--- config.mk ---
export PLATFORM = asap7
export DESIGN_NAME = drum_prod_accum
export DESIGN_NICKNAME = d
export VERILOG_FILES = /design/src/rtl/drum_prod_accum.sv
export SDC_FILE = /design/constraint.sdc
export NUM_CORES = 1
export LEC_CHECK = 0
export ABC_AREA = 1
export ABC_CLOCK_PERIOD_IN_PS = 560
export BUFFER_PORTS_ARGS = -buffer_cell BUFx2_ASAP7_75t_R
export CAP_MARGIN = 20
export CORE_MARGIN = 2.5
export CORE_UTILIZATION = 35
export CORNER = TC
export CTS_BUF_LIST = BUFx8_ASAP7_75t_R
export DETAILED_ROUTE_END_ITERATION = 8
export PLACE_DENSITY = 0.62
export SETUP_SLACK_MARGIN = 5.0
export SLEW_MARGIN = 40
export SYNTH_ARGS = -nofsm -noshare
export SYNTH_HDL_FRONTEND = slang
export SYNTH_SLANG_ARGS = --single-unit
--- constraint.sdc ---
# times in ps, capacitances in fF
create_clock -name clk -period 560 [get_ports clk]
set_input_delay 112 -clock clk [delete_from_list [all_inputs] [get_ports clk]]
set_output_delay 112 -clock clk [all_outputs]
set_load 2 [all_outputs]
--- src/rtl/drum_prod_accum.sv ---
// Frame accumulator for unsigned DRUM products: saturating sum and beat count per frame,
// with the result held for a valid/ready handshake before the next frame starts.
module drum_prod_accum #(
    parameter int unsigned ACC_W = 40,
    parameter int unsigned CNT_W = 8
) (
    input  logic             clk,
    input  logic             rst_n,
    input  logic             in_valid,
    output logic             in_ready,
    input  logic [31:0]      in_prod,
    input  logic             in_last,
    output logic             out_valid,
    input  logic             out_ready,
    output logic [ACC_W-1:0] out_sum,
    output logic [CNT_W-1:0] out_cnt,
    output logic             out_sat
);

    localparam logic ST_ACC = 1'b0;
    localparam logic ST_OUT = 1'b1;

    logic             r_state;
    logic [ACC_W-1:0] r_acc;
    logic [CNT_W-1:0] r_cnt;
    logic             r_sat;
    logic [ACC_W-1:0] r_out_sum;
    logic [CNT_W-1:0] r_out_cnt;
    logic             r_out_sat;

    logic [ACC_W:0]   w_sum_wide;
    logic             w_ovf;
    logic [ACC_W-1:0] w_acc_next;
    logic [CNT_W-1:0] w_cnt_next;
    logic             w_sat_next;
    logic             w_close;
    logic             w_accept;
    logic             w_xfer;

    assign in_ready  = (r_state == ST_ACC);
    assign out_valid = (r_state == ST_OUT);
    assign out_sum   = r_out_sum;
    assign out_cnt   = r_out_cnt;
    assign out_sat   = r_out_sat;

    assign w_accept = in_valid && in_ready;
    assign w_xfer   = out_valid && out_ready;

    // One extra bit catches the carry out of the accumulator; that carry is the saturation condition.
    assign w_sum_wide = {1'b0, r_acc} + {{(ACC_W + 1 - 32){1'b0}}, in_prod};
    assign w_ovf      = w_sum_wide[ACC_W];
    assign w_acc_next = w_ovf ? '1 : w_sum_wide[ACC_W-1:0];
    assign w_sat_next = r_sat | w_ovf;
    assign w_cnt_next = r_cnt + 1'b1;
    assign w_close    = in_last || (w_cnt_next == '1);

    always_ff @(posedge clk or negedge rst_n) begin
        if (!rst_n) begin
            r_state   <= ST_ACC;
            r_acc     <= '0;
            r_cnt     <= '0;
            r_sat     <= 1'b0;
            r_out_sum <= '0;
            r_out_cnt <= '0;
            r_out_sat <= 1'b0;
        end else if (w_accept) begin
            r_acc <= w_acc_next;
            r_cnt <= w_cnt_next;
            r_sat <= w_sat_next;
            if (w_close) begin
                r_state   <= ST_OUT;
                r_out_sum <= w_acc_next;
                r_out_cnt <= w_cnt_next;
                r_out_sat <= w_sat_next;
            end
        end else if (w_xfer) begin
            r_state <= ST_ACC;
            r_acc   <= '0;
            r_cnt   <= '0;
            r_sat   <= 1'b0;
        end
    end

endmodule
# Word-level counts from Yosys, hierarchy flattened
# Index checks and enable logic that the tools add are counted.
# W data, S select, Z words.
# totals
elab_cells,28
output_inout_bits,51
ff_bits,99
input_bits,37
# classes
n_addsub,2
reduce_logical,6
mux,9
eq_ne,2
bitwise_logic,2
# op_table
op,n
$mux W40,3
$add A40 B32 Y41,1
$mux W8,2
$add A8 B1 Y8 const B,1
$eq A8 B8 Y1 const B,1
$mux W1,4
$reduce_and A2 Y1,2
$logic_and A1 B1 Y1,2
$ne A2 B2 Y1 const B,1
$reduce_bool A2 Y1,1
$logic_or A1 B1 Y1,1
$not A1 Y1,1
$or A1 B1 Y1,1

# Longest topological paths before layout
# Gate-level depths: netlist (run 1).
# depth
ltp_word,5
mapped_depth,13
depth_no_buf,12

# Worst setup path after synthesis (run 1)
# OpenSTA, ideal clock, no wires.
# synth_path
kind,input to register
start,input in_prod[0]
end,register r_acc[34]
stages,11
path_slack_ps,163.5
path_buffers,1
required_ps,531.7
setup_ps,28.3
t_arrival_ps,368.2
cell_sequence,NAND2x1 -> FAx1 -> NAND2x1 -> AOI21x1 -> AO21x1 -> AND3x1 -> NOR2x2 -> INVx2 -> BUFx3 -> AOI21x1 -> OAI21x1
# synth_between
elab_chain_len,3
# synth_rtl
element,line,source
start: declaration,11,"input logic [31:0] in_prod,"
$add A40 B32 Y41,50,"assign w_sum_wide = {1'b0, r_acc} + {{(ACC_W + 1 - 32){1'b0}}, in_prod};"
$mux W40,52,assign w_acc_next = w_ovf ? '1 : w_sum_wide[ACC_W-1:0];
$mux W40,66,end else if (w_accept) begin
end signal: assignment,67,r_acc <= w_acc_next;
end: declaration,24,logic [ACC_W-1:0] r_acc;
# No other way between the ends.
# A chain may end at the register's enable or synchronous reset.

# Final worst setup path (run 1)
# layout_path
start,register r_acc[0]
end,register r_acc[22]
# layout_between
elab_chain_len,3
# layout_rtl
element,line
$add A40 B32 Y41,50
$mux W40,52
$mux W40,66
# No other way between the ends.

==> run metrics, run 1 <==
Clock Tree Buf Depth 2; routability cong. 0.570; CTS-repair resized insts 0; post-synthesis simple-gate area fraction 0.245; crit path cell chain INVx1 -> NAND2x1 -> FAx1 -> NAND2x1 -> AOI21x1 -> AO21x1 -> AND3x1 -> NOR2x2 -> INVx2 -> NOR2x1 -> OAI22x1; Largest stage delay, worst path 59 ps; share of flip-flops with an asynchronous set or reset 1.00; final max-slew violation count 0; period utilization 0.779; post-route cell area 131 um2; Die Y 23.1 um; Final nets 1134; vias per cell 6.57; CTS root buf BUFx8; worst-path fanout max 20; routed wire length 2.65 mm; CTS H-tree depth 3; Cell Rows 66; Power per Cell Area 10700 nW/um2; XOR/XNOR share of the synthesized area 0.0867; core footprint 321 um2; area grow syn2layout 14.5%; # setup viols final 0; total CTS buffers 9; DP HPWL 2.11 mm; M3 Use GR 0.119; Syn Std Cell Area 115 um2; non-filler instance count after layout 1233; Total GRT Usage 0.0604; RSZ-0062 raised after global routing no; M4 Use GR 0.0233; Main synth FF type DFFASRHQNx1; total power 1400 uW; largest family of logic cells by synthesized area compound AO/OA/AOI/OAI gates; M2 WL 1.03 mm; vias in the first global route 7457; pin count of the biggest net entering global routing 55; CTS Hold Bufs 0; Initial Util 0.357; WL M3 1.28 mm; Adder-Cell Fraction of Synth Area 0.00521; peak supply drop 2.11 mV; Finished Core Util 0.408; post-route setup TNS 0 ps; Clock Sinks 99; most frequent CP cell NAND2x1; Hold Crit Class input pin to asynchronous set/reset pin; clock-pin transition on the worst setup and hold timing paths 21 ps; dpl cells 1213; relative slew slack 0.426; Synth Instances 913; P_leak 0.0888 uW; Max-Cap Viols 0; critical path startpoint category flip-flop; global-route wire length before repair 4.06 mm; Setup Skew 4.74 ps; Antenna Nets Post-Route 0; M4 WL 223 um; CP top delay family simple AND/OR/NAND/NOR gates; CP Class flip-flop to flip-flop; GR Util M2 0.131; Critical-path top delay cell DFFASRHQNx1; Overflow after GRT 0; ANT cells 0; status finished clean; critical path arrival 472 ps; synthesized flop and latch total 99; CTS tree built; crit path time final 436 ps; Die Span X 23.1 um; share of layout cells above drive strength 1 0.231; Tightest Pin Transition 184 ps; FMAX 2.29 GHz; # Post-CTS Setup Buffers 0; Compound-Gate Fraction of Synth Area 0.255; routed len/inst 2.15 um; Starting DRT DRC Count 94; grt peak-use layer M2; port bufs 87; Ys Warns 1; # fillers 1703; number of remaining DRC errors 0; Via Count 8098; Pre-antenna DRT Iters 4; IO Count 88; average cell area after synthesis 0.126 um2; Placed Area 128 um2; worst path bufs/invs 2; CP required 596 ps; clock network latency to the later pin of the worst-skew pair 60 ps; die footprint 534 um2; Hold Violations, Final 0; Critical Path End Type flip-flop; register area share after synthesis 0.327; post-synthesis cell type count 31
where the power goes:
part	internal (uW)	switching, uW	leakage, uW	total [uW]
Sequential	301	61.2	0.0168	362
Combinational	375	518	0.0690	894
Clock	62.9	86.2	0.00310	149
Total	739	666	0.0888	1400
synthesized netlist by cell type, types with 8 or more instances:
master	instances	share of area
OAI22x1	21	0.027
AOI21x1	108	0.11
BUFx2	12	0.0076
XNOR2x2	28	0.039
AND2x2	53	0.040
BUFx3	8	0.0061
AO21x1	34	0.026
DFFASRHQNx1	99	0.33
AND3x1	12	0.0092
INVx1	158	0.060
NAND3x1	10	0.014
OAI21x1	78	0.079
NAND2x1	89	0.068
NOR2x1	122	0.093
XOR2x2	34	0.048
state kept, by name (all words and copies together), names as in the netlist:
signal     cells
out_sum       40
r_acc         40
r_sat          1
out_cnt        8
out_valid      1
r_cnt          8
out_sat        1
path summary, 6_finish.rpt:
kind                       startpoint           to  slack, ps  cells after the start
min in group clk            r_acc[39]    r_acc[39]         56                      1
max in group asynchronous       rst_n   out_cnt[5]        357                      4
max reg2reg                  r_acc[0]    r_acc[22]        124                     11
max                          r_acc[0]    r_acc[22]        124                     11
min reg2reg                 r_acc[39]    r_acc[39]         56                      1
min                             rst_n  out_sum[35]         48                      1
worst reg2reg max path: cells and delay by family, from the launching register on:
| kind | cells | stage delay, ps |
|---|---|---|
| simple gates | 5 | 144 |
| fa+ha+maj | 1 | 46 |
| compound gates | 3 | 82 |
| flops | 1 | 59 |
| buf+inv | 2 | 81 |
cells in the final DEF (no fill, tap or decap), types with 7 or more instances in the layout:
cell	n
AND2x2	53
AND3x1	12
AO21x1	34
AOI21x1	108
BUFx2	86
BUFx8	9
DFFASRHQNx1	99
INVx1	157
NAND2x1	89
NAND3x1	10
NOR2x1	122
OA21x2	7
OAI21x1	78
OAI22x1	21
OR2x2	7
TIEHIx1	99
XNOR2x2	28
XOR2x2	34
layout make-up:
class                      count  area [um2]  share of cell area
multi-input combinational    629        67.9               0.518
timing repair buffer          98        8.25              0.0629
clock inverter                 7       0.744             0.00566
inverter                     160        7.04              0.0536
sequential                    99        37.5               0.286
tie                           99        4.33              0.0330
clock buffer                   9        1.57              0.0120
tap                          132        3.85              0.0293
through the flow:
step	hold slack [ps]	setup WS, ps
after floorplan	54.7	163
after global placement	56.0	84.7
after detailed placement	56.6	80.2
after CTS	56.1	127
after global routing	45.6	103
final	48.0	124
per-layer routing:
metal | share of wire | up-vias
M5 | 0.045 | 0
M6 | 0 | 0
M7 | 0 | -
M2 | 0.39 | 4514
M1 | - | 3152
M4 | 0.084 | 75
M3 | 0.48 | 357
logic make-up (layout without fill, tap and decap cells):
group,Yosys count,count (layout)
fa+ha+maj,4,4
xor+xnor,62,62
buf+inv,184,274
other cells,1,99
compound gates,255,255
simple gates,308,308
flops,99,99
Power figures use the tool's default switching activity.
==> run 2, diff against run 1 <==
--- a/config.mk
+++ b/config.mk
@@ -5,8 +5,8 @@
 export SDC_FILE = /design/constraint.sdc
 export NUM_CORES = 1
 export LEC_CHECK = 0
-export ABC_AREA = 1
-export ABC_CLOCK_PERIOD_IN_PS = 560
+export ABC_AREA = 0
+export ABC_CLOCK_PERIOD_IN_PS = 390
 export BUFFER_PORTS_ARGS = -buffer_cell BUFx2_ASAP7_75t_R
 export CAP_MARGIN = 20
 export CORE_MARGIN = 2.5
@@ -14,7 +14,7 @@
 export CORNER = TC
 export CTS_BUF_LIST = BUFx8_ASAP7_75t_R
 export DETAILED_ROUTE_END_ITERATION = 8
-export PLACE_DENSITY = 0.62
+export PLACE_DENSITY = 0.64
 export SETUP_SLACK_MARGIN = 5.0
 export SLEW_MARGIN = 40
 export SYNTH_ARGS = -nofsm -noshare
==> constraint.sdc (replaced) <==
# times in ps, capacitances in fF
create_clock -name clk -period 390 [get_ports clk]
set_input_delay 78 -clock clk [delete_from_list [all_inputs] [get_ports clk]]
set_output_delay 78 -clock clk [all_outputs]
set_load 2 [all_outputs]
==> run 2 against run 1 <==
Against the previous run: the flow now finishes with violations (negative setup slack); sequential power rose by 44%; synthesized cell count down 11%; routed wire length grew 6.2%; synthesized area shrank 6.1%; register-to-register slack lost 170 ps; design area grew 2.5%; critical path type unchanged; critical endpoint is now out_sum[15]; highest routed layer unchanged.
==> run metrics, run 2 <==
status finished with violations; failing checks negative setup slack; CTS H-tree depth 3; clock network latency to the later pin of the worst-skew pair 59 ps; setup ws final -49.0 ps; Critical Path End Type flip-flop; Cell Rows 64; port bufs 87; Initial Util 0.356; worst setup path start r_acc[0]; most frequent cell after synthesis INVx1; Sequential Area 37.5 um2; worst-path fanout max 16; Final nets 1142; # setup viols final 80; Via Count 8766; routability cong. 0.569; Main synth FF type DFFASRHQNx1; worst slack, placed -68.4 ps; most frequent CP cell OA211x2; Antenna Nets Post-Route 0; FMAX 2.28 GHz; pin count of the biggest net entering global routing 68; critical path startpoint category flip-flop; routed wire length 2.81 mm; M4 WL 308 um; ANT cells 0; CP required 442 ps; Ys Warns 1; Syn Std Cell Area 108 um2; post-synthesis cell type count 39; period utilization 1.13; M2 WL 1.10 mm; area grow syn2layout 25.0%; total CTS buffers 9; die footprint 508 um2; CTS root buf BUFx8; Synth Instances 809; Total GRT Usage 0.0656; Hold Violations, Final 0; IO Count 88; hold slack 26.6 ps; DP HPWL 2.17 mm; register area share after synthesis 0.349; synthesized flop and latch total 99; reg2reg start r_acc[0]; average cell area after synthesis 0.133 um2; share of flip-flops with an asynchronous set or reset 1.00; WL M3 1.31 mm; synth top area cells DFFASRHQNx1, OA21x2, XNOR2x2, AO21x1, AND2x2; non-filler instance count after layout 1237; leading area contributor after synthesis DFFASRHQNx1; Clock Tree Buf Depth 2; global-route wire length before repair 4.23 mm; most frequent cells after synthesis INVx1, DFFASRHQNx1, OA21x2; CTS tree built; number of remaining DRC errors 0; most common cell after layout, fill and taps aside BUFx3; post-synth top area share 0.349; Hold Crit Class input pin to asynchronous set/reset pin; multi-input logic area 63.2 um2; Largest stage delay, worst path 63 ps; Max-Cap Viols 0; share of layout cells above drive strength 1 0.484; dpl cells 1213; Overflow after GRT 0; Clock Sinks 99; relative slew slack 0.384; most frequent cells in the layout BUFx3, INVx1, DFFASRHQNx1, TIEHIx1, BUFx2; final max-slew violation count 0; Setup Skew 5.19 ps; vias per cell 7.09; crit path cell chain INVx1 -> NAND2x1 -> FAx1 -> MAJx2 -> OA211x2 -> OA211x2 -> OR3x1 -> OA211x2 -> OA21x2 -> BUFx6f -> OR3x1 -> OA21x2; Tightest Pin Transition 197 ps; vias in the first global route 7866; critical path arrival 491 ps; Die Span X 22.5 um; routed len/inst 2.27 um; Critical-path top delay cell DFFASRHQNx1; # fillers 1620; Power per Cell Area 15700 nW/um2; RSZ-0062 raised after global routing yes; CP Class flip-flop to flip-flop; Pre-antenna DRT Iters 4; clock-pin transition on the worst setup and hold timing paths 21 ps; Die Y 22.5 um; peak supply drop 3.62 mV; P_leak 0.105 uW; Starting DRT DRC Count 191; core footprint 302 um2; Finished Core Util 0.445; crit path time final 439 ps
==> run 2: cell count changes after synthesis, moves of 53 or more <==
cell / previous run / this run
OA21x2: 7 / 79
AOI21x1: 108 / 8
NOR2x1: 122 / 16
OAI21x1: 78 / 19
NAND2x1: 89 / 14
INVx1: 158 / 105
==> run 2: per-stage QoR <==
step,instance area [um2],total power (uW),TNS (ps)
after floorplan,112,1510,-3643
after global placement,131,1890,-4045
after detailed placement,131,1890,-4384
after CTS,134,2120,-2488
after global routing,135,2190,-3814
final,135,2110,-2994
==> run 2: cells by family (layout without fill, tap and decap cells) <==
| group | count (synthesis) | in the layout | synth area share |
|---|---|---|---|
| adder cells (fa/ha/maj) | 11 | 11 | 0.0141 |
| other | 1 | 99 | 0.000406 |
| flip-flops | 99 | 99 | 0.349 |
| AND/OR/NAND/NOR | 218 | 219 | 0.183 |
| buffers and inverters | 140 | 340 | 0.0680 |
| XOR/XNOR | 68 | 68 | 0.102 |
| AO/OA/AOI/OAI | 272 | 273 | 0.284 |
==> run 2: area by class of cell <==
class	count	share of cell area
tie cells	99	0.0322
clock buffers	9	0.0117
repair buffers	218	0.138
well taps	128	0.0277
flip-flops and latches	99	0.279
clock inverters	7	0.00715
inverters	106	0.0346
multi-input cells	571	0.470
==> run 2: worst max-delay path, delay by kind of cell (launching register included) <==
kind | cells | cell delay (ps)
AOI/OAI and AO/OA | 5 | 165
DFF | 1 | 63
and+or+nand+nor | 3 | 84
buffers and inverters | 2 | 48
adders and majority gates | 2 | 63
==> run 2: worst paths after layout <==
path                                to  slack, ps  depth (start not counted)
setup / recovery           out_sum[15]        -49                         12
hold / removal              out_sum[8]         27                          1
setup reg to reg           out_sum[15]        -49                         12
hold reg to reg             out_cnt[5]         57                          1
max in group asynchronous    r_acc[25]        236                          2
min in group clk             out_valid         29                          2
==> run 2: what timing repair did <==
item,in CTS,in global routing
hold buffers,0,0
endpoints found under the setup margin,80,82
setup buffers,3,2
resized for setup,7,6
pin swaps,14,4
cloned,2,1
==> run 2: per-layer routing <==
metal	GRT usage	vias to the layer above	share of wire
M1	-	3292	-
M2	0.147	4945	0.39
M3	0.128	468	0.47
M4	0.0257	61	0.11
M5	0.0191	0	0.034
M6	0	0	0
M7	0	-	0
==> run 2: report_power, final <==
part           internal (uW)  leakage, uW  total [uW]  switching, uW
registers                449       0.0170         520           71.0
logic                    762       0.0854        1370            613
clock network           90.8      0.00309         214            123
==> run 3, diff against run 2 <==
--- a/config.mk
+++ b/config.mk
@@ -15,6 +15,7 @@
 export CTS_BUF_LIST = BUFx8_ASAP7_75t_R
 export DETAILED_ROUTE_END_ITERATION = 8
 export PLACE_DENSITY = 0.64
+export RECOVER_POWER = 50
 export SETUP_SLACK_MARGIN = 5.0
 export SLEW_MARGIN = 40
 export SYNTH_ARGS = -nofsm -noshare
==> run 3 against run 2 <==
Against the previous run: the run ends with max-slew violations, negative setup slack unresolved; global-route usage is the same; maximum frequency grew 0.46%; critical path type unchanged; routed wire length grew 0.21%; largest power group unchanged; die area is the same; first-iteration DRC count grew 8.9%.
==> run metrics, run 3 (synthesis results as in run 2) <==
reg2reg start r_acc[0]; Hold Violations, Final 0; IO Count 88; Antenna Nets Post-Route 0; Cell Rows 64; critical path arrival 488 ps; Min-Delay Startpoint out_ready; relative slew slack -0.122; FMAX 2.29 GHz; FF-to-FF setup slack -47 ps; # fillers 1623; most common cell after layout, fill and taps aside BUFx3; hold slack 29.4 ps; ANT cells 0; port bufs 87; status finished with violations; core footprint 302 um2; Die Y 22.5 um; crit path time final 437 ps; clock network latency to the later pin of the worst-skew pair 59 ps; worst-path fanout max 16; routed wire length 2.82 mm; vias in the first global route 7866; period utilization 1.12; Power per Cell Area 15700 nW/um2; total power 2110 uW; hold path cells 2; Hold Crit Class input pin to flip-flop; share of layout cells above drive strength 1 0.484; CTS tree built; vias per cell 7.06; CTS H-tree depth 3; Die Span X 22.5 um; Max-Cap Viols 0; DP HPWL 2.17 mm; global-route wire length before repair 4.23 mm; area grow syn2layout 24.9%; Total GRT Usage 0.0656; routed len/inst 2.28 um; Tightest Pin Transition 359 ps; hold endpoint out_valid; Setup Skew 5.31 ps; cells on worst reg2reg path 12; # setup viols final 80; failing checks max-slew violations, negative setup slack; CP Class flip-flop to flip-flop; peak supply drop 3.61 mV; clock-pin transition on the worst setup and hold timing paths 22 ps; Overflow after GRT 0; die footprint 508 um2; Final nets 1142; RSZ-0062 raised after global routing yes; CTS root buf BUFx8; most frequent cells in the layout BUFx3, INVx1, DFFASRHQNx1, TIEHIx1, BUFx2; critical path startpoint category flip-flop; Clock Sinks 99; CP required 441 ps; Pre-antenna DRT Iters 4; Via Count 8733; final max-slew violation count 59; Starting DRT DRC Count 208; total CTS buffers 9; pin count of the biggest net entering global routing 68; Clock Tree Buf Depth 2; RR Endpoint out_sum[15]; number of remaining DRC errors 0; routability cong. 0.569; P_leak 0.105 uW; Critical Path End Type flip-flop; setup ws final -47.0 ps; Initial Util 0.356
==> run 3: cell types whose count changed in the layout (fill, tap and decap cells not counted) <==
cell	delta
BUFx2	+2
BUFx3	-1
BUFx6f	-1
==> run 3: worst max path at each step <==
stage          startpoint           to  slack, ps  cells after the start
6_report         r_acc[0]  out_sum[15]        -47                     12
3_5_place_dp   in_prod[0]  out_sum[15]        -68                     12
4_1_cts          r_acc[0]  out_sum[17]        -41                     12
3_3_place_gp   in_prod[0]  out_sum[15]        -63                     12
2_1_floorplan    r_acc[0]  out_sum[34]        -68                     13
5_1_grt          r_acc[0]  out_sum[18]        -59                     12
==> run 3: critical path: stages (launching register included) <==
cell         delay (ps)
DFFASRHQNx1          63
INVx1                16
NAND2x1              19
FAx1                 26
MAJx2                37
OA211x2              34
OA211x2              32
OR3x1                33
OA211x2              37
OA21x2               43
BUFx6f               32
OR3x1                32
OA21x2               18
==> run 3: final cells by class <==
cell class | count | area (um2) | area share
clock buffers | 9 | 1.57 | 0.0117
clock inverters | 7 | 0.962 | 0.00715
inverters | 106 | 4.65 | 0.0346
multi-input cells | 571 | 63.2 | 0.470
flip-flops and latches | 99 | 37.5 | 0.279
well taps | 128 | 3.73 | 0.0278
tie cells | 99 | 4.33 | 0.0322
repair buffers | 218 | 18.5 | 0.138
==> run 3: power by group <==
part	leakage (uW)	total, uW	internal (uW)	switching (uW)
sequential	0.0170	520	449	71.0
combinational	0.0852	1370	761	613
clock	0.00309	214	90.8	123
==> run 3: through the flow <==
step | utilization | setup slack [ps] | instance area, um2 | TNS, ps | cells
floorplan | - | -68.1 | 112 | -3643 | 907
global placement | 0.433 | -63.1 | 131 | -4045 | 1213
detailed placement | 0.433 | -68.4 | 131 | -4384 | 1213
CTS | 0.444 | -41.1 | 134 | -2488 | 1234
global route | 0.445 | -58.6 | 135 | -3814 | 1237
finish | 0.445 | -47.0 | 135 | -2941 | 1237
==> run 3: repair_timing <==
| action | CTS | global route |
|---|---|---|
| resized for setup | 7 | 6 |
| setup buffers | 3 | 2 |
| endpoints found under the setup margin | 80 | 82 |
| pin swaps | 14 | 4 |
| hold buffers | 0 | 0 |
| cloned | 2 | 1 |
==> run 3: routing by layer <==
metal  global-route usage  routed length (um)
M2                  0.147                1100
M3                  0.128                1320
M4                 0.0257                 298
M5                 0.0191                  96
M6                      0                   0
M7                      0                   0
